`src/rtl/lib_arbiter_pkg.sv`:
```
// Shared constants and event type for the AER receive path.
// AER_* give the default address/timestamp widths of the pixel array.
// aer_evt_t mirrors the packed word on the link, MSB first:
// {x, y, timestamp, polarity}.
package lib_arbiter_pkg;

  localparam int AER_ROW_ADD    = 6;
  localparam int AER_COL_ADD    = 6;
  localparam int AER_SIZE       = 16;
  localparam int AER_WIDTH      = AER_ROW_ADD + AER_COL_ADD + AER_SIZE + 1;
  localparam int EVT_FIFO_DEPTH = 8;
  localparam int AER_CNT_W      = 16;

  typedef struct packed {
    logic [AER_ROW_ADD-1:0] x;
    logic [AER_COL_ADD-1:0] y;
    logic [AER_SIZE-1:0]    ts;
    logic                   pol;
  } aer_evt_t;

endpackage

```
`src/rtl/aer_event_receiver_if.sv`:
```
// Bundle of the AER receiver data-path signals.
// master: event source + downstream consumer (drives evt_*, clr_i, out_ready_i).
// slave : the receiver (drives the decoded event, dt, flags, statistics).
// Handshake: the source side has no backpressure (evt_valid_i is a one-cycle
// strobe); downstream transfers when out_valid_o & out_ready_i are both high
// at a rising edge, and the receiver holds every out field stable while
// out_valid_o=1 and out_ready_i=0.
interface aer_event_receiver_if
  import lib_arbiter_pkg::*;
#(
  parameter int ROW_ADD    = AER_ROW_ADD,
  parameter int COL_ADD    = AER_COL_ADD,
  parameter int SIZE       = AER_SIZE,
  parameter int CNT_W      = AER_CNT_W,
  parameter int FIFO_DEPTH = EVT_FIFO_DEPTH
);

  localparam int WIDTH = ROW_ADD + COL_ADD + SIZE + 1;
  localparam int LVL_W = $clog2(FIFO_DEPTH) + 1;

  logic               evt_valid_i;
  logic [WIDTH-1:0]   evt_data_i;
  logic               clr_i;
  logic               out_ready_i;
  logic               out_valid_o;
  logic [ROW_ADD-1:0] x_add_o;
  logic [COL_ADD-1:0] y_add_o;
  logic [SIZE-1:0]    timestamp_o;
  logic               polarity_o;
  logic [SIZE-1:0]    dt_o;
  logic               first_o;
  logic               overflow_o;
  logic [CNT_W-1:0]   drop_cnt_o;
  logic [CNT_W-1:0]   on_cnt_o;
  logic [CNT_W-1:0]   off_cnt_o;
  logic [LVL_W-1:0]   fifo_level_o;

  modport master (
    output evt_valid_i, evt_data_i, clr_i, out_ready_i,
    input  out_valid_o, x_add_o, y_add_o, timestamp_o, polarity_o, dt_o,
           first_o, overflow_o, drop_cnt_o, on_cnt_o, off_cnt_o, fifo_level_o
  );

  modport slave (
    input  evt_valid_i, evt_data_i, clr_i, out_ready_i,
    output out_valid_o, x_add_o, y_add_o, timestamp_o, polarity_o, dt_o,
           first_o, overflow_o, drop_cnt_o, on_cnt_o, off_cnt_o, fifo_level_o
  );

endinterface

```
`src/rtl/aer_sync_fifo.sv`:
```
// Single-clock FIFO with show-ahead read data (rdata is the head entry
// whenever empty=0). A push while full is accepted only if a pop happens in
// the same cycle. Pointers carry one extra wrap bit so full/empty come from
// the MSB compare.
// Ports: clk, rst_n (async, active-low), push/wdata, pop/rdata,
//        full, empty, level (occupancy 0..DEPTH).
module aer_sync_fifo #(
  parameter int DW    = 29,
  parameter int DEPTH = 8
) (
  input  logic                     clk,
  input  logic                     rst_n,
  input  logic                     push,
  input  logic [DW-1:0]            wdata,
  input  logic                     pop,
  output logic [DW-1:0]            rdata,
  output logic                     full,
  output logic                     empty,
  output logic [$clog2(DEPTH):0]   level
);

  localparam int AW = $clog2(DEPTH);

  logic [DW-1:0] mem [DEPTH];
  logic [AW:0]   wr_ptr;
  logic [AW:0]   rd_ptr;
  logic          wr_en;
  logic          rd_en;

  assign empty = (wr_ptr == rd_ptr);
  assign full  = (wr_ptr[AW] != rd_ptr[AW]) && (wr_ptr[AW-1:0] == rd_ptr[AW-1:0]);
  assign level = wr_ptr - rd_ptr;
  assign rdata = mem[rd_ptr[AW-1:0]];

  assign rd_en = pop && !empty;
  // The slot freed by a same-cycle pop lets a push into a full FIFO.
  assign wr_en = push && (!full || rd_en);

  always_ff @(posedge clk or negedge rst_n) begin
    if (!rst_n) begin
      wr_ptr <= '0;
      rd_ptr <= '0;
    end else begin
      if (wr_en) wr_ptr <= wr_ptr + 1'b1;
      if (rd_en) rd_ptr <= rd_ptr + 1'b1;
    end
  end

  always_ff @(posedge clk) begin
    if (wr_en) mem[wr_ptr[AW-1:0]] <= wdata;
  end

endmodule

```
`src/rtl/aer_event_receiver.sv`:
```
// Receiving end of the AER event link.
// Pipeline: capture/dedup register -> event FIFO -> show-ahead output
// register with timestamp delta, plus saturating ON/OFF/drop statistics.
// Ports: clk_i, reset_i (async, active-low), bus (aer_event_receiver_if.slave)
//        carrying evt_valid_i/evt_data_i, clr_i, out_ready_i and all decoded
//        event, flag, statistic and FIFO-level outputs.
module aer_event_receiver
  import lib_arbiter_pkg::*;
#(
  parameter int ROW_ADD    = AER_ROW_ADD,
  parameter int COL_ADD    = AER_COL_ADD,
  parameter int SIZE       = AER_SIZE,
  parameter int WIDTH      = AER_WIDTH,
  parameter int FIFO_DEPTH = EVT_FIFO_DEPTH,
  parameter int CNT_W      = AER_CNT_W,
  parameter int DEDUP_EN   = 1
) (
  input  logic                 clk_i,
  input  logic                 reset_i,
  aer_event_receiver_if.slave  bus
);

  localparam int LVL_W = $clog2(FIFO_DEPTH) + 1;
  localparam logic [CNT_W-1:0] CNT_MAX = '1;

  // ---------------- capture / dedup ----------------
  logic             cap_valid;
  logic [WIDTH-1:0] cap_data;
  logic [WIDTH-1:0] hist_data;
  logic             hist_valid;
  logic             hist_recent;  // a word was seen at the previous edge
  logic             dup;

  assign dup = (DEDUP_EN != 0) && hist_valid && hist_recent &&
               (bus.evt_data_i == hist_data);

  // A discarded duplicate still refreshes hist_recent, so a word held for
  // several cycles yields one event; one idle cycle re-arms it.
  always_ff @(posedge clk_i or negedge reset_i) begin
    if (!reset_i) begin
      cap_valid   <= 1'b0;
      cap_data    <= '0;
      hist_data   <= '0;
      hist_valid  <= 1'b0;
      hist_recent <= 1'b0;
    end else begin
      cap_valid   <= bus.evt_valid_i && !dup;
      hist_recent <= bus.evt_valid_i;
      if (bus.evt_valid_i) begin
        cap_data  <= bus.evt_data_i;
        hist_data <= bus.evt_data_i;
      end
      if (bus.clr_i)            hist_valid <= 1'b0;
      else if (bus.evt_valid_i) hist_valid <= 1'b1;
    end
  end

  // ---------------- event FIFO ----------------
  logic             fifo_full;
  logic             fifo_empty;
  logic             fifo_pop;
  logic [WIDTH-1:0] fifo_head;
  logic [LVL_W-1:0] fifo_level;

  logic             out_valid;
  logic             load_out;
  logic             xfer;
  logic             drop;

  assign xfer     = out_valid && bus.out_ready_i;
  assign load_out = !out_valid || bus.out_ready_i;
  assign fifo_pop = load_out && !fifo_empty;
  assign drop     = cap_valid && fifo_full && !fifo_pop;

  aer_sync_fifo #(
    .DW    (WIDTH),
    .DEPTH (FIFO_DEPTH)
  ) u_fifo (
    .clk   (clk_i),
    .rst_n (reset_i),
    .push  (cap_valid),
    .wdata (cap_data),
    .pop   (fifo_pop),
    .rdata (fifo_head),
    .full  (fifo_full),
    .empty (fifo_empty),
    .level (fifo_level)
  );

  // ---------------- output register + dt ----------------
  logic [ROW_ADD-1:0] head_x;
  logic [COL_ADD-1:0] head_y;
  logic [SIZE-1:0]    head_ts;
  logic               head_pol;

  assign head_x   = fifo_head[WIDTH-1 -: ROW_ADD];
  assign head_y   = fifo_head[WIDTH-1-ROW_ADD -: COL_ADD];
  assign head_ts  = fifo_head[SIZE:1];
  assign head_pol = fifo_head[0];

  logic [ROW_ADD-1:0] x_q;
  logic [COL_ADD-1:0] y_q;
  logic [SIZE-1:0]    ts_q;
  logic               pol_q;
  logic [SIZE-1:0]    dt_q;
  logic               first_out_q;
  logic               first_q;
  logic [SIZE-1:0]    prev_ts;
  logic               first_eff;
  logic [SIZE-1:0]    prev_eff;

  // An event loaded in the same cycle as a transfer measures dt against the
  // event leaving now; clr_i in that cycle makes the new load a first event.
  always_comb begin
    first_eff = first_q;
    prev_eff  = prev_ts;
    if (xfer) begin
      first_eff = 1'b0;
      prev_eff  = ts_q;
    end
    if (bus.clr_i) first_eff = 1'b1;
  end

  always_ff @(posedge clk_i or negedge reset_i) begin
    if (!reset_i) begin
      out_valid   <= 1'b0;
      x_q         <= '0;
      y_q         <= '0;
      ts_q        <= '0;
      pol_q       <= 1'b0;
      dt_q        <= '0;
      first_out_q <= 1'b1;
    end else if (load_out) begin
      out_valid <= !fifo_empty;
      if (!fifo_empty) begin
        x_q         <= head_x;
        y_q         <= head_y;
        ts_q        <= head_ts;
        pol_q       <= head_pol;
        dt_q        <= first_eff ? '0 : (head_ts - prev_eff);
        first_out_q <= first_eff;
      end
    end
  end

  always_ff @(posedge clk_i or negedge reset_i) begin
    if (!reset_i) begin
      first_q <= 1'b1;
      prev_ts <= '0;
    end else if (bus.clr_i) begin
      first_q <= 1'b1;
      prev_ts <= '0;
    end else if (xfer) begin
      first_q <= 1'b0;
      prev_ts <= ts_q;
    end
  end

  // ---------------- statistics ----------------
  logic [CNT_W-1:0] on_cnt;
  logic [CNT_W-1:0] off_cnt;
  logic [CNT_W-1:0] drop_cnt;
  logic             overflow;

  // clr_i takes priority over any increment in the same cycle.
  always_ff @(posedge clk_i or negedge reset_i) begin
    if (!reset_i) begin
      on_cnt   <= '0;
      off_cnt  <= '0;
      drop_cnt <= '0;
      overflow <= 1'b0;
    end else if (bus.clr_i) begin
      on_cnt   <= '0;
      off_cnt  <= '0;
      drop_cnt <= '0;
      overflow <= 1'b0;
    end else begin
      if (xfer && pol_q && on_cnt != CNT_MAX)    on_cnt   <= on_cnt + 1'b1;
      if (xfer && !pol_q && off_cnt != CNT_MAX)  off_cnt  <= off_cnt + 1'b1;
      if (drop && drop_cnt != CNT_MAX)           drop_cnt <= drop_cnt + 1'b1;
      if (drop)                                  overflow <= 1'b1;
    end
  end

  assign bus.out_valid_o  = out_valid;
  assign bus.x_add_o      = x_q;
  assign bus.y_add_o      = y_q;
  assign bus.timestamp_o  = ts_q;
  assign bus.polarity_o   = pol_q;
  assign bus.dt_o         = dt_q;
  assign bus.first_o      = first_out_q;
  assign bus.overflow_o   = overflow;
  assign bus.drop_cnt_o   = drop_cnt;
  assign bus.on_cnt_o     = on_cnt;
  assign bus.off_cnt_o    = off_cnt;
  assign bus.fifo_level_o = fifo_level;

endmodule

```
`src/flat_wrapper.sv`:
```
// flat-port wrapper written by rule: the top's interface ports become plain ports
module aer_event_receiver_flat import lib_arbiter_pkg::*;
#(
  parameter int ROW_ADD    = AER_ROW_ADD,
  parameter int COL_ADD    = AER_COL_ADD,
  parameter int SIZE       = AER_SIZE,
  parameter int WIDTH      = AER_WIDTH,
  parameter int FIFO_DEPTH = EVT_FIFO_DEPTH,
  parameter int CNT_W      = AER_CNT_W,
  parameter int DEDUP_EN   = 1
)
  (clk_i, reset_i, bus_evt_valid_i, bus_evt_data_i, bus_clr_i, bus_out_ready_i, bus_out_valid_o, bus_x_add_o, bus_y_add_o, bus_timestamp_o, bus_polarity_o, bus_dt_o, bus_first_o, bus_overflow_o, bus_drop_cnt_o, bus_on_cnt_o, bus_off_cnt_o, bus_fifo_level_o);
  aer_event_receiver_if #(.ROW_ADD(ROW_ADD), .COL_ADD(COL_ADD), .SIZE(SIZE), .CNT_W(CNT_W), .FIFO_DEPTH(FIFO_DEPTH)) bus_i ();
  input  logic clk_i;
  input  logic reset_i;
  input wire logic [$bits(bus_i.evt_valid_i)-1:0] bus_evt_valid_i;
  input wire logic [$bits(bus_i.evt_data_i)-1:0] bus_evt_data_i;
  input wire logic [$bits(bus_i.clr_i)-1:0] bus_clr_i;
  input wire logic [$bits(bus_i.out_ready_i)-1:0] bus_out_ready_i;
  output wire logic [$bits(bus_i.out_valid_o)-1:0] bus_out_valid_o;
  output wire logic [$bits(bus_i.x_add_o)-1:0] bus_x_add_o;
  output wire logic [$bits(bus_i.y_add_o)-1:0] bus_y_add_o;
  output wire logic [$bits(bus_i.timestamp_o)-1:0] bus_timestamp_o;
  output wire logic [$bits(bus_i.polarity_o)-1:0] bus_polarity_o;
  output wire logic [$bits(bus_i.dt_o)-1:0] bus_dt_o;
  output wire logic [$bits(bus_i.first_o)-1:0] bus_first_o;
  output wire logic [$bits(bus_i.overflow_o)-1:0] bus_overflow_o;
  output wire logic [$bits(bus_i.drop_cnt_o)-1:0] bus_drop_cnt_o;
  output wire logic [$bits(bus_i.on_cnt_o)-1:0] bus_on_cnt_o;
  output wire logic [$bits(bus_i.off_cnt_o)-1:0] bus_off_cnt_o;
  output wire logic [$bits(bus_i.fifo_level_o)-1:0] bus_fifo_level_o;
  assign bus_i.evt_valid_i = bus_evt_valid_i;
  assign bus_i.evt_data_i = bus_evt_data_i;
  assign bus_i.clr_i = bus_clr_i;
  assign bus_i.out_ready_i = bus_out_ready_i;
  assign bus_out_valid_o = bus_i.out_valid_o;
  assign bus_x_add_o = bus_i.x_add_o;
  assign bus_y_add_o = bus_i.y_add_o;
  assign bus_timestamp_o = bus_i.timestamp_o;
  assign bus_polarity_o = bus_i.polarity_o;
  assign bus_dt_o = bus_i.dt_o;
  assign bus_first_o = bus_i.first_o;
  assign bus_overflow_o = bus_i.overflow_o;
  assign bus_drop_cnt_o = bus_i.drop_cnt_o;
  assign bus_on_cnt_o = bus_i.on_cnt_o;
  assign bus_off_cnt_o = bus_i.off_cnt_o;
  assign bus_fifo_level_o = bus_i.fifo_level_o;
  aer_event_receiver #(.ROW_ADD(ROW_ADD), .COL_ADD(COL_ADD), .SIZE(SIZE), .WIDTH(WIDTH), .FIFO_DEPTH(FIFO_DEPTH), .CNT_W(CNT_W), .DEDUP_EN(DEDUP_EN)) u_core (.clk_i(clk_i), .reset_i(reset_i), .bus(bus_i));
endmodule
```
`config.mk`:
```
export PLATFORM = ihp-sg13g2
export DESIGN_NAME = aer_event_receiver_flat
export DESIGN_NICKNAME = d
export VERILOG_FILES = /design/src/rtl/lib_arbiter_pkg.sv /design/src/rtl/aer_event_receiver_if.sv /design/src/rtl/aer_sync_fifo.sv /design/src/rtl/aer_event_receiver.sv /design/src/flat_wrapper.sv
export SDC_FILE = /design/constraint.sdc
export NUM_CORES = 1
export LEC_CHECK = 0
export BUFFER_PORTS_ARGS = -buffer_cell sg13g2_buf_1
export CORE_MARGIN = 22
export CORE_UTILIZATION = 45
export CTS_BUF_LIST = sg13g2_buf_16
export DETAILED_ROUTE_END_ITERATION = 12
export GPL_TIMING_DRIVEN = 0
export PLACE_DENSITY = 0.66
export REMOVE_ABC_BUFFERS = 1
export SYNTH_ARGS = -nofsm -noshare
export SYNTH_HDL_FRONTEND = slang
export SYNTH_SLANG_ARGS = --single-unit
export TNS_END_PERCENT = 20
```
`constraint.sdc`:
```
create_clock -name clk_i -period 3.55 [get_ports clk_i]
set_input_delay 0.8875 -clock clk_i [delete_from_list [all_inputs] [get_ports clk_i]]
set_output_delay 0.8875 -clock clk_i [all_outputs]
set_load 0.02 [all_outputs]
```
**Word-level counts from Yosys, hierarchy flattened**

Memory sizes are Yosys's and may differ from the RTL's.
Index checks and enable logic that the tools add are counted.

- Flip-flop bits (word level): 153
- Output and inout bits: 100
- Latch bits: 0
- Logic and storage cells: 81
- Bits in writable memories: 232
- Input bits: 34
- Bits in read-only memories: 0
- Memories: 1

- Equality and inequality tests: 7
- Order comparisons: 0
- $add $sub $neg: 7
- Bitwise gates (word level): 1
- Reduce and logical (&&, ||, !) cells: 29
- Multipliers: 0
- Div/mod/pow operators: 0
- Mux-type cells: 17
- Shift operators: 0

Memories:

| memory | words | bits a word | rd ports | clocked after Yosys merged registers in | wr ports | line | RTL |
|---|---|---|---|---|---|---|---|
| u_core.u_fifo.mem | 8 | 29 | 1 | 0 | 1 | aer_sync_fifo.sv:24 | `logic [DW-1:0] mem [DEPTH];` |

Operators by type and width:

| kind | number |
|---|---|
| $mux W16 | 9 |
| $add A16 B1 Y16 const B | 3 |
| $ne A16 B16 Y1 const B | 3 |
| $eq A29 B29 Y1 | 1 |
| $sub A16 B16 Y16 | 1 |
| $logic_and A1 B1 Y1 | 15 |
| $reduce_bool A2 Y1 | 5 |
| $add A4 B1 Y4 const B | 2 |
| $mux W1 | 8 |
| $logic_not A1 Y1 | 6 |
| $eq A4 B4 Y1 | 1 |
| $sub A4 B4 Y4 | 1 |
| $eq A3 B3 Y1 | 1 |
| $logic_or A1 B1 Y1 | 2 |
| $reduce_and A2 Y1 | 1 |
| $ne A1 B1 Y1 | 1 |
| $not A1 Y1 | 1 |

**Longest topological paths before layout**

Gate-level depths: netlist of run 1.

- Word-level depth: 8
- Mapped depth: 16
- Depth with buffers taken out: 10

**Modules after synthesis**

A second synthesis of run 1 with hierarchy kept.

- Cells, all modules: 1390
- Area, all modules: 33564.4 um^2

By module, submodules not included:

| module | area an instance (um^2) | cells each | seq. area each (um^2) | times used |
|---|---|---|---|---|
| aer_sync_fifo | 20506.3 | 705 | 11757.3 | 1 |
| aer_event_receiver | 13058.1 | 685 | 7103.4 | 1 |

**Least setup slack after synthesis of run 1**

Ideal clock, no wire load.

- Path kind: input port to flip-flop
- From: in bus_out_ready_i
- To: reg u_core.dt_q[15], in the netlist u_core.bus.dt_o[15]
- Data arrival time: 2.326 ns
- Slack: 1.097 ns
- Library setup time: 0.127 ns
- Required time: 3.423 ns
- Stages on the path: 13
- Buffers on the path: 3
- Cell sequence: buf_8 -> nand2_2 -> a21oi_1 -> buf_8 -> a221oi_1 -> a22oi_1 -> nand4_1 -> buf_4 -> nor4_2 -> o21ai_1 -> a221oi_1 -> or3_1 -> nand3_1

- Word-level cells in the longest chain between the ends: 4
- Elaborated cells between the ends (all ways): 8
- Those cells by class: add/sub (1); mux (4); reduce/logical (3)

Ends and longest elaborated chain:

| what | line | RTL |
|---|---|---|
| from (decl) | flat_wrapper.sv:19 | `input wire logic [$bits(bus_i.out_ready_i)-1:0] bus_out_ready_i;` |
| $logic_and A1 B1 Y1 | aer_event_receiver.sv:70 | `assign xfer = out_valid && bus.out_ready_i;` |
| $mux W16 or $mux W1 (tied branches) | n/a |  |
| $sub A16 B16 Y16 or $mux W1 (tied branches) | n/a |  |
| $mux W16 | aer_event_receiver.sv:140 | `dt_q <= first_eff ? '0 : (head_ts - prev_eff);` |
| to (signal assigned) | aer_event_receiver.sv:140 |  |
| to (decl) | aer_event_receiver.sv:105 | `logic [SIZE-1:0] dt_q;` |

Parallel ways exist; a longest one is shown, timed or not.
A chain may end at the register's enable or synchronous reset.

**Worst setup path after layout of run 1**

Ends and elaborated chain as after synthesis.

==> key figures, run 1 <==
Status
  • Status: finished clean

Synth
  • Most frequent cells after synthesis: dfrbpq_1 (385), mux2_1 (295), buf_1 (108)
  • Top-count cell post-synth: dfrbpq_1
  • Syn avg cell area: 23.3 um2
  • Post-synth top flop: dfrbpq_1
  • Area contributors post-synth: dfrbpq_1 (56%), mux2_1 (16%), mux4_1 (6.2%), xor2_1 (2.4%), buf_1 (2.3%)
  • Share of the synthesized area in the top cell type: 56.1%
  • FF+latch count, synth: 385
  • Yosys cell types: 37
  • Register area share after synthesis: 56.1%
  • Cell Area, Synth: 33600 um2
  • Synth Warn #: 1
  • Syn Inst Count: 1439
  • Cell taking the most area after synthesis: dfrbpq_1

GRT
  • GRT Overall Usage: 8.16%
  • First-pass GRT wire length: 95600 um
  • Largest net degree at the start of global routing: 9
  • Initial antenna violation count: 0
  • Total grt overflow: 0
  • Vias in the first global route: 12400

Placement
  • # port buffers: 133
  • RePlAce Congestion: 0.545
  • Post-DP Area: 35700 um2
  • Hpwl dp: 47800 um
  • DP Cell Count: 1816

STA
  • Skew final: 0.00638 ns
  • Count of pins over their slew limit: 0
  • Setup violations, final: 0
  • RSZ-0062 raised after global routing: no
  • Tmin final: 3.15 ns
  • Hold slack final: 0.278 ns
  • Final Hold Viols: 0
  • Slew headroom: 78.0%
  • Final Cycle Share: 88.7%
  • Max-fanout violation count: 0
  • Worst-Margin Slew: 0.552 ns
  • Max frequency: 0.318 GHz

Worst setup path
  • Critical Path Most Common Cell: buf_1
  • Critical Path, Cell by Cell: buf_1 -> buf_1 -> nand2_2 -> buf_1 -> a21oi_1 -> a21oi_1 -> a22oi_1 -> nand4_1 -> o21ai_1 -> o21ai_1 -> a221oi_1 -> or3_1 -> nand3_1
  • Slowest-stage cell, CP: o21ai_1
  • CP Class: in -> reg
  • WP data arrival: 3.30 ns
  • CP startpoint kind: primary input
  • Crit Path Max Fanout: 8
  • Worst endpoint required time: 3.70 ns
  • Crit. End Element: register
  • Largest stage delay, worst path: 0.35 ns

Power and ir drop
  • Clock power share: 22.3%
  • Leak: 2500 nW
  • Max VDD drop: 0.0116 V
  • Pwr Density: 466 nW/um2
  • Part of the power in combinational logic: 29.3%
  • Sw Pwr: 4.40 mW
  • P_int: 13.7 mW
  • Switch share: 24.4%
  • Reg power frac: 48.4%
  • Total chip power: 18.0 mW

Cells and area
  • Nets: 1910
  • Proportion of layout cells with a drive suffix above 1: 4.57%
  • Register area: 18900 um2
  • Core Util, Final: 52.1%
  • Number of non-filler instances in the completed layout: 1883
  • Layout area overhead: 15.3%
  • Final Cell Area: 38700 um2
  • Area occupied by multi-input gates: 12900 um2
  • N_diodes: 0
  • Fillers: 3872

Detailed routing
  • DR WL Metal4: 821 um
  • Metal3 WL post-DR: 30600 um
  • First-pass DRT Iterations: 4
  • Vias per cell: 6.08
  • DRC violations left: 0
  • Final wirelength: 63400 um
  • Via Count: 11400
  • Post-route ant nets: 0
  • Metal2 wire length: 31900 um
  • DR iter-0 viols: 495
  • WL/cell: 33.7 um

Floorplan
  • Chip Height: 317 um
  • Tap cells: 0
  • Core box area: 74300 um2
  • Row count: 72
  • Die footprint: 101000 um2
  • Top-Level Pins: 134
  • Horiz. Die Dim: 317 um
  • Initial Utilization: 45.2%

Clock tree
  • Resized cells post-CTS: 0
  • CTS hold repair buffers: 0
  • Number of CTS-inserted buffers: 58
  • CTS tree: done
  • H-tree depth: 3
  • Root buffer cell: buf_16
  • Post-CTS setup repair buffer count: 0
  • CTS clk-pin slew, worst paths: 0.02 ns
  • Clock Path Buffers: 3
  • Later-pin clock latency in the skew report: 0.28 ns
  • CTS sink count: 385

Min path
  • HP Class: reg -> reg

Flow run
  • Max cap viols: 0
-- sequential cells by signal (all words and copies together), names as in the netlist, 4 cells and up --
register,cells
u_core.bus.drop_cnt_o,16
u_core.bus.on_cnt_o,16
u_core.bus.x_add_o,6
u_core.prev_ts,16
u_core.bus.y_add_o,6
u_core.bus.off_cnt_o,16
u_core.u_fifo.wr_ptr,4
u_core.bus.dt_o,16
u_core.u_fifo.mem,232
u_core.u_fifo.rd_ptr,4
u_core.cap_data,29
u_core.bus.timestamp_o,16
-- stage by stage --
step | setup TNS (ns) | setup slack [ns]
2_1_floorplan | -136.00 | -1.49
3_3_place_gp | -778.18 | -4.05
3_5_place_dp | 0 | 0.108
4_1_cts | 0 | 0.410
5_1_grt | 0 | 0.141
6_report | 0 | 0.400
-- routing by layer --
layer   part of all wire [%]  track usage [%]
Metal2                    50             18.7
Metal3                    48             14.2
Metal4                   1.3            0.181
Metal5                  0.11                0
-- critical path, delay by kind of cell --
kind,cells,cell delay [ns]
buffers and inverters,3,0.44
and+or+nand+nor,4,0.62
AOI/OAI and AO/OA,6,1.34
-- final cells by class --
class	instances	share of cell area, %
multi-input combinational	885	33.4
inverter	17	0.239
sequential	385	48.7
timing repair buffer	297	5.56
clock inverter	1	0.0141
tie	232	4.35
clock buffer	66	7.73
-- cells in the final DEF, fill, tap and decap left out, drive strengths merged, types with 44 or more instances in the layout --
cell	count
o21ai	44
xor2	56
mux2	306
nor2	81
xnor2	48
dfrbpq	385
nand2	72
tiehi	232
mux4	55
buf	363
-- cells by family after synthesis --
kind of cell           Yosys count  share of synthesized area, %
AND/OR/NAND/NOR                323                          8.34
other                            1                        0.0216
buffers and inverters          168                          5.31
flip-flops                     385                          56.1
XOR/XNOR                       104                          4.49
multiplexers                   361                          22.8
AO/OA/AOI/OAI                   97                          2.88
-- power groups by stage --
stage | registers (mW) | clock network [mW] | logic, mW
after floorplan | 8.94 | 0 | 3.96
after global placement | 9.16 | 0 | 5.29
after detailed placement | 8.79 | 0 | 5.31
after CTS | 8.75 | 4.03 | 5.34
after global routing | 8.87 | 4.19 | 5.76
final | 8.74 | 4.02 | 5.29
-- final timing paths --
check | from | end | slack (ns) | cells after the start
max | bus_out_ready_i | u_core.bus.dt_o[15] | 0.40 | 13
min | u_core.bus.y_add_o[3] | u_core.bus.y_add_o[3] | 0.28 | 2
max reg2reg | u_core.u_fifo.rd_ptr[0] | u_core.u_fifo.mem[0][24] | 0.48 | 11
min reg2reg | u_core.bus.y_add_o[3] | u_core.bus.y_add_o[3] | 0.28 | 2
max in group asynchronous | reset_i | u_core.cap_data[5] | 1.68 | 4
min in group asynchronous | reset_i | u_core.hist_valid | 1.15 | 2
No activity file was read; power rests on OpenSTA's default activity.
==> inputs of run 2 (changes only) <==
PLACE_DENSITY = 0.65   (was 0.66)
==> key figures, run 2 (synthesis gave the netlist of run 1 again) <==
Status
  • Status: finished clean

Detailed routing
  • WL/cell: 33.8 um
  • DRC violations left: 0
  • DR iter-0 viols: 409
  • Final wirelength: 63600 um
  • Via Count: 11400
  • First-pass DRT Iterations: 4
  • Post-route ant nets: 0
  • Vias per cell: 6.05

Floorplan
  • Tap cells: 0
  • Top-Level Pins: 134
  • Core box area: 74300 um2
  • Horiz. Die Dim: 317 um
  • Initial Utilization: 45.2%
  • Row count: 72
  • Chip Height: 317 um
  • Die footprint: 101000 um2

Clock tree
  • CTS sink count: 385
  • CTS tree: done
  • Clock Path Buffers: 3
  • Root buffer cell: buf_16
  • H-tree depth: 3
  • CTS clk-pin slew, worst paths: 0.03 ns
  • Later-pin clock latency in the skew report: 0.28 ns
  • Number of CTS-inserted buffers: 58

Cells and area
  • Area occupied by multi-input gates: 12900 um2
  • Register area: 18900 um2
  • Commonest cells after routing, fill and taps aside: dfrbpq_1 (385), mux2_1 (295), buf_1 (293)
  • Proportion of layout cells with a drive suffix above 1: 4.78%
  • Nets: 1910
  • Number of non-filler instances in the completed layout: 1883
  • Number of flip-flops under the largest register name: 232
  • Fillers: 3879
  • N_diodes: 0
  • Core Util, Final: 52.1%
  • Commonest non-fill, non-tap cell in the layout: dfrbpq_1
  • Layout area overhead: 15.3%

STA
  • Tmin final: 3.29 ns
  • Setup violations, final: 0
  • Max-fanout violation count: 0
  • Skew final: 0.00613 ns
  • Max frequency: 0.304 GHz
  • RSZ-0062 raised after global routing: no
  • Final Hold Viols: 0
  • Worst-Margin Slew: 0.440 ns
  • Slew headroom: 82.5%
  • Count of pins over their slew limit: 0
  • Final Cycle Share: 92.7%

Power and ir drop
  • Reg power frac: 48.3%
  • Clock power share: 22.3%
  • P_int: 13.7 mW
  • Pwr Density: 467 nW/um2
  • Switch share: 24.5%
  • Max VDD drop: 0.00518 V
  • Sw Pwr: 4.42 mW
  • Part of the power in combinational logic: 29.4%
  • Leak: 2500 nW
  • Total chip power: 18.1 mW

Worst setup path
  • Critical Path, Cell by Cell: buf_1 -> buf_2 -> buf_2 -> mux2_2 -> mux4_1 -> a221oi_1 -> a22oi_1 -> nand4_1 -> nor4_2 -> nor4_1 -> nor4_1 -> xnor2_1 -> o21ai_1
  • Slowest-stage cell, CP: nor4_2
  • CP Class: reg -> reg
  • Worst endpoint required time: 3.70 ns
  • Crit Path Max Fanout: 8
  • CP startpoint kind: register
  • Crit. End Element: register
  • Largest stage delay, worst path: 0.35 ns
  • WP data arrival: 3.44 ns

Placement
  • # port buffers: 133
  • RePlAce Congestion: 0.538
  • DP Cell Count: 1815
  • Hpwl dp: 47400 um

GRT
  • Total grt overflow: 0
  • First-pass GRT wire length: 94600 um
  • Vias in the first global route: 12200
  • Largest net degree at the start of global routing: 9
  • GR Util Metal4: 0.0462%
  • GR Layer Usage Metal3: 13.9%
  • GRT Metal2 Usage: 19.1%
  • Initial antenna violation count: 0
  • Busiest grt layer: Metal2
  • GRT Overall Usage: 8.12%

Min path
  • HP Class: reg -> reg

Flow run
  • Max cap viols: 0
## run 2: cell count changes in the layout (fill, tap and decap cells not counted)
cell	change
buf_1	-4
buf_2	+4
## run 2: worst max-delay path: cells and delay by family (launching register included)
| family | cells | cell delay (ns) |
|---|---|---|
| mux | 2 | 0.48 |
| xor+xnor | 1 | 0.13 |
| buf+inv | 3 | 0.88 |
| flops | 1 | 0.22 |
| compound gates | 3 | 0.35 |
| simple gates | 4 | 1.07 |
## run 2: area by class of cell
class | count | share of cell area (%)
multi-input cells | 885 | 33.4
repair buffers | 297 | 5.58
tie cells | 232 | 4.35
clock buffers | 66 | 7.73
inverters | 17 | 0.239
clock inverters | 1 | 0.0140
flip-flops and latches | 385 | 48.7
## run 2: worst paths after layout
kind	cells after the start	slack [ns]	start	to
worst max register to register	13	0.26	u_core.u_fifo.rd_ptr[0]	u_core.bus.dt_o[11]
worst max-delay path	13	0.26	u_core.u_fifo.rd_ptr[0]	u_core.bus.dt_o[11]
max in group asynchronous	4	1.70	reset_i	u_core.cap_data[12]
worst min register to register	2	0.28	u_core.bus.dt_o[4]	u_core.bus.dt_o[4]
worst min-delay path	2	0.28	u_core.bus.dt_o[4]	u_core.bus.dt_o[4]
min in group asynchronous	3	1.24	reset_i	u_core.bus.drop_cnt_o[2]
## run 2: layer usage
layer | wire, um | up-vias
Metal1 | - | 6010
Metal5 | 14 | -
Metal3 | 30300 | 84
Metal2 | 32700 | 5295
Metal4 | 575 | 2
## run 2: power by group through the flow
stage               Sequential (mW)  Combinational, mW  Clock [mW]
floorplan                      8.94               3.96           0
CTS                            8.75               5.34        4.05
global route                   8.87               5.78        4.20
finish                         8.74               5.31        4.03
global placement               9.16               5.31           0
detailed placement             8.79               5.31           0
## run 2: per-stage QoR
stage | setup TNS, ns | hold slack (ns) | instance area [um2] | setup slack, ns
finish | 0 | 0.280 | 38700 | 0.258
global route | 0 | 0.293 | 38700 | 0.00985
CTS | 0 | 0.283 | 38700 | 0.0508
detailed placement | -0.0985 | 0.275 | 35700 | -0.0880
global placement | -816.76 | 0.272 | 34500 | -4.13
floorplan | -136.00 | 0.268 | 33600 | -1.49
## run 2: timing repair
action,CTS,global route
gates resized for setup,1,2
endpoints found under the hold margin,0,0
setup buffers,0,1
pin swaps,0,2
endpoints found under the setup margin,2,4
cloned,0,0
hold buffers,0,0
==> inputs of run 3 (changes only) <==
CORE_ASPECT_RATIO = 0.9   (was unset)
RECOVER_POWER = 25   (was unset)
==> key figures, run 3 (synthesis gave the netlist of run 1 again) <==
Floorplan
  • Chip Height: 303 um
  • Tap cells: 0
  • Horiz. Die Dim: 332 um
  • Core box area: 73900 um2
  • Top-Level Pins: 134
  • Initial Utilization: 45.5%
  • Row count: 68
  • Die footprint: 101000 um2

STA
  • Setup violations, final: 0
  • Final Hold Viols: 0
  • RSZ-0062 raised after global routing: no
  • Worst-Margin Slew: 0.447 ns
  • Skew final: 0.00650 ns
  • Final Cycle Share: 94.1%
  • Setup_tns: 0 ns
  • Max frequency: 0.299 GHz
  • Count of pins over their slew limit: 0
  • Tmin final: 3.34 ns
  • Slew headroom: 82.2%
  • Max-fanout violation count: 0

Clock tree
  • CTS sink count: 385
  • Clock Path Buffers: 3
  • Number of CTS-inserted buffers: 58
  • Later-pin clock latency in the skew report: 0.28 ns
  • CTS tree: done
  • Root buffer cell: buf_16
  • CTS clk-pin slew, worst paths: 0.02 ns
  • H-tree depth: 3
  • CTS hold repair buffers: 0

Detailed routing
  • DR iter-0 viols: 361
  • Vias per cell: 6.04
  • First-pass DRT Iterations: 4
  • Via Count: 11400
  • Post-route ant nets: 0
  • WL/cell: 33.8 um
  • DRC violations left: 0
  • Final wirelength: 63700 um

Power and ir drop
  • Part of the power in combinational logic: 29.5%
  • Switch share: 24.3%
  • Leak: 2480 nW
  • Sw Pwr: 4.40 mW
  • P_int: 13.7 mW
  • Clock power share: 22.2%
  • Reg power frac: 48.3%
  • Max VDD drop: 0.00680 V
  • Pwr Density: 466 nW/um2

GRT
  • Total grt overflow: 0
  • Initial antenna violation count: 0
  • Largest net degree at the start of global routing: 9
  • Vias in the first global route: 12300
  • GRT Overall Usage: 8.18%
  • First-pass GRT wire length: 95300 um

Cells and area
  • N_diodes: 0
  • Nets: 1912
  • Layout area overhead: 15.4%
  • Commonest non-fill, non-tap cell in the layout: dfrbpq_1
  • Commonest cells after routing, fill and taps aside: dfrbpq_1 (385), mux2_1 (295), buf_1 (295)
  • Fillers: 3834
  • Proportion of layout cells with a drive suffix above 1: 4.77%
  • Number of flip-flops under the largest register name: 232
  • Number of non-filler instances in the completed layout: 1885

Worst setup path
  • Largest stage delay, worst path: 0.34 ns
  • Crit. End Element: register
  • Origin of the critical flop-to-flop path: u_core.u_fifo.rd_ptr[0]
  • Crit Path Max Fanout: 8
  • Buf/Inv on CP: 4
  • WP data arrival: 3.50 ns
  • CP delay by family, top: compound AO/OA/AOI/OAI gates
  • Slowest-stage cell, CP: nand4_1
  • Worst r2r dst: u_core.bus.dt_o[15]
  • Reg2reg setup slack: 0.40 ns
  • Worst endpoint required time: 3.71 ns
  • Reg2Reg Depth: 13
  • CP Class: in -> reg
  • Critical Path, Cell by Cell: buf_1 -> buf_1 -> nand2_2 -> buf_1 -> buf_1 -> a21oi_1 -> a221oi_1 -> o21ai_1 -> nand4_1 -> nor4_2 -> o21ai_1 -> a221oi_1 -> or3_1 -> nand3_1
  • CP startpoint kind: primary input
  • Critical Path Most Common Cell: buf_1

Placement
  • RePlAce Congestion: 0.540
  • DP Cell Count: 1815
  • Hpwl dp: 47800 um
  • # port buffers: 133

Flow run
  • Max cap viols: 0

Min path
  • Hold depth: 2
  • HP Class: reg -> reg
  • Hold worst-path end: u_core.bus.dt_o[8]
  • Critical hold path startpoint: u_core.bus.dt_o[8]

Status
  • Status: finished clean
==> run 3: routing by layer <==
layer / vias to the layer above / wire (um) / track usage [%] / share of wire, %
Metal4: 7 / 664 / 0 / 1.0
Metal1: 6018 / - / - / -
Metal3: 110 / 30700 / 14.2 / 48
Metal2: 5249 / 32300 / 18.9 / 51
Metal5: - / 23 / 0 / 0.036
==> run 3: worst min-delay path, cell delays in order (launching register included) <==
cell,delay [ns]
dfrbpq_1,0.17
nand2_1,0.04
o21ai_1,0.04
==> run 3: worst max path at each step <==
| stage | to | startpoint | cells after the start |
|---|---|---|---|
| floorplan | u_core.u_fifo.mem[0][0] | u_core.u_fifo.rd_ptr[0] | 6 |
| global placement | u_core.u_fifo.mem[0][20] | u_core.u_fifo.rd_ptr[0] | 6 |
| detailed placement | u_core.bus.dt_o[15] | bus_out_ready_i | 14 |
| CTS | u_core.bus.dt_o[15] | u_core.u_fifo.rd_ptr[0] | 13 |
| global route | u_core.bus.dt_o[15] | bus_out_ready_i | 14 |
| finish | u_core.bus.dt_o[15] | bus_out_ready_i | 14 |
==> run 3: area by class of cell <==
| class | count | area [um2] | area share [%] |
|---|---|---|---|
| clock buffer | 66 | 2990 | 7.72 |
| tie | 232 | 1680 | 4.34 |
| sequential | 385 | 18900 | 48.7 |
| multi-input combinational | 885 | 12900 | 33.4 |
| timing repair buffer | 299 | 2180 | 5.62 |
| clock inverter | 1 | 5.44 | 0.0140 |
| inverter | 17 | 92.5 | 0.239 |
==> run 3: stage by stage <==
| stage | setup WS, ns | power [mW] | hold slack [ns] | util (%) | cell area, um2 |
|---|---|---|---|---|---|
| after global placement | -4.06 | 14.5 | 0.272 | 46.7 | 34500 |
| final | 0.208 | 18.1 | 0.281 | 52.4 | 38800 |
| after floorplan | -1.49 | 12.9 | 0.268 | - | 33600 |
| after global routing | 0.00701 | 18.9 | 0.300 | 52.4 | 38800 |
| after detailed placement | -0.0673 | 14.1 | 0.276 | 48.4 | 35700 |
| after CTS | 0.0660 | 18.1 | 0.283 | 52.4 | 38700 |
==> run 3: timing repair <==
action	in CTS	in global routing
endpoints found under the setup margin	0	6
endpoints found under the hold margin	0	0
setup buffers	0	3
resized for setup	0	3
==> run 3: power by group through the flow <==
stage	logic, mW	clock network (mW)	registers, mW
2_1_floorplan	3.96	0	8.94
3_3_place_gp	5.30	0	9.16
3_5_place_dp	5.33	0	8.78
4_1_cts	5.36	4.05	8.74
5_1_grt	5.83	4.21	8.85
6_report	5.32	4.02	8.73
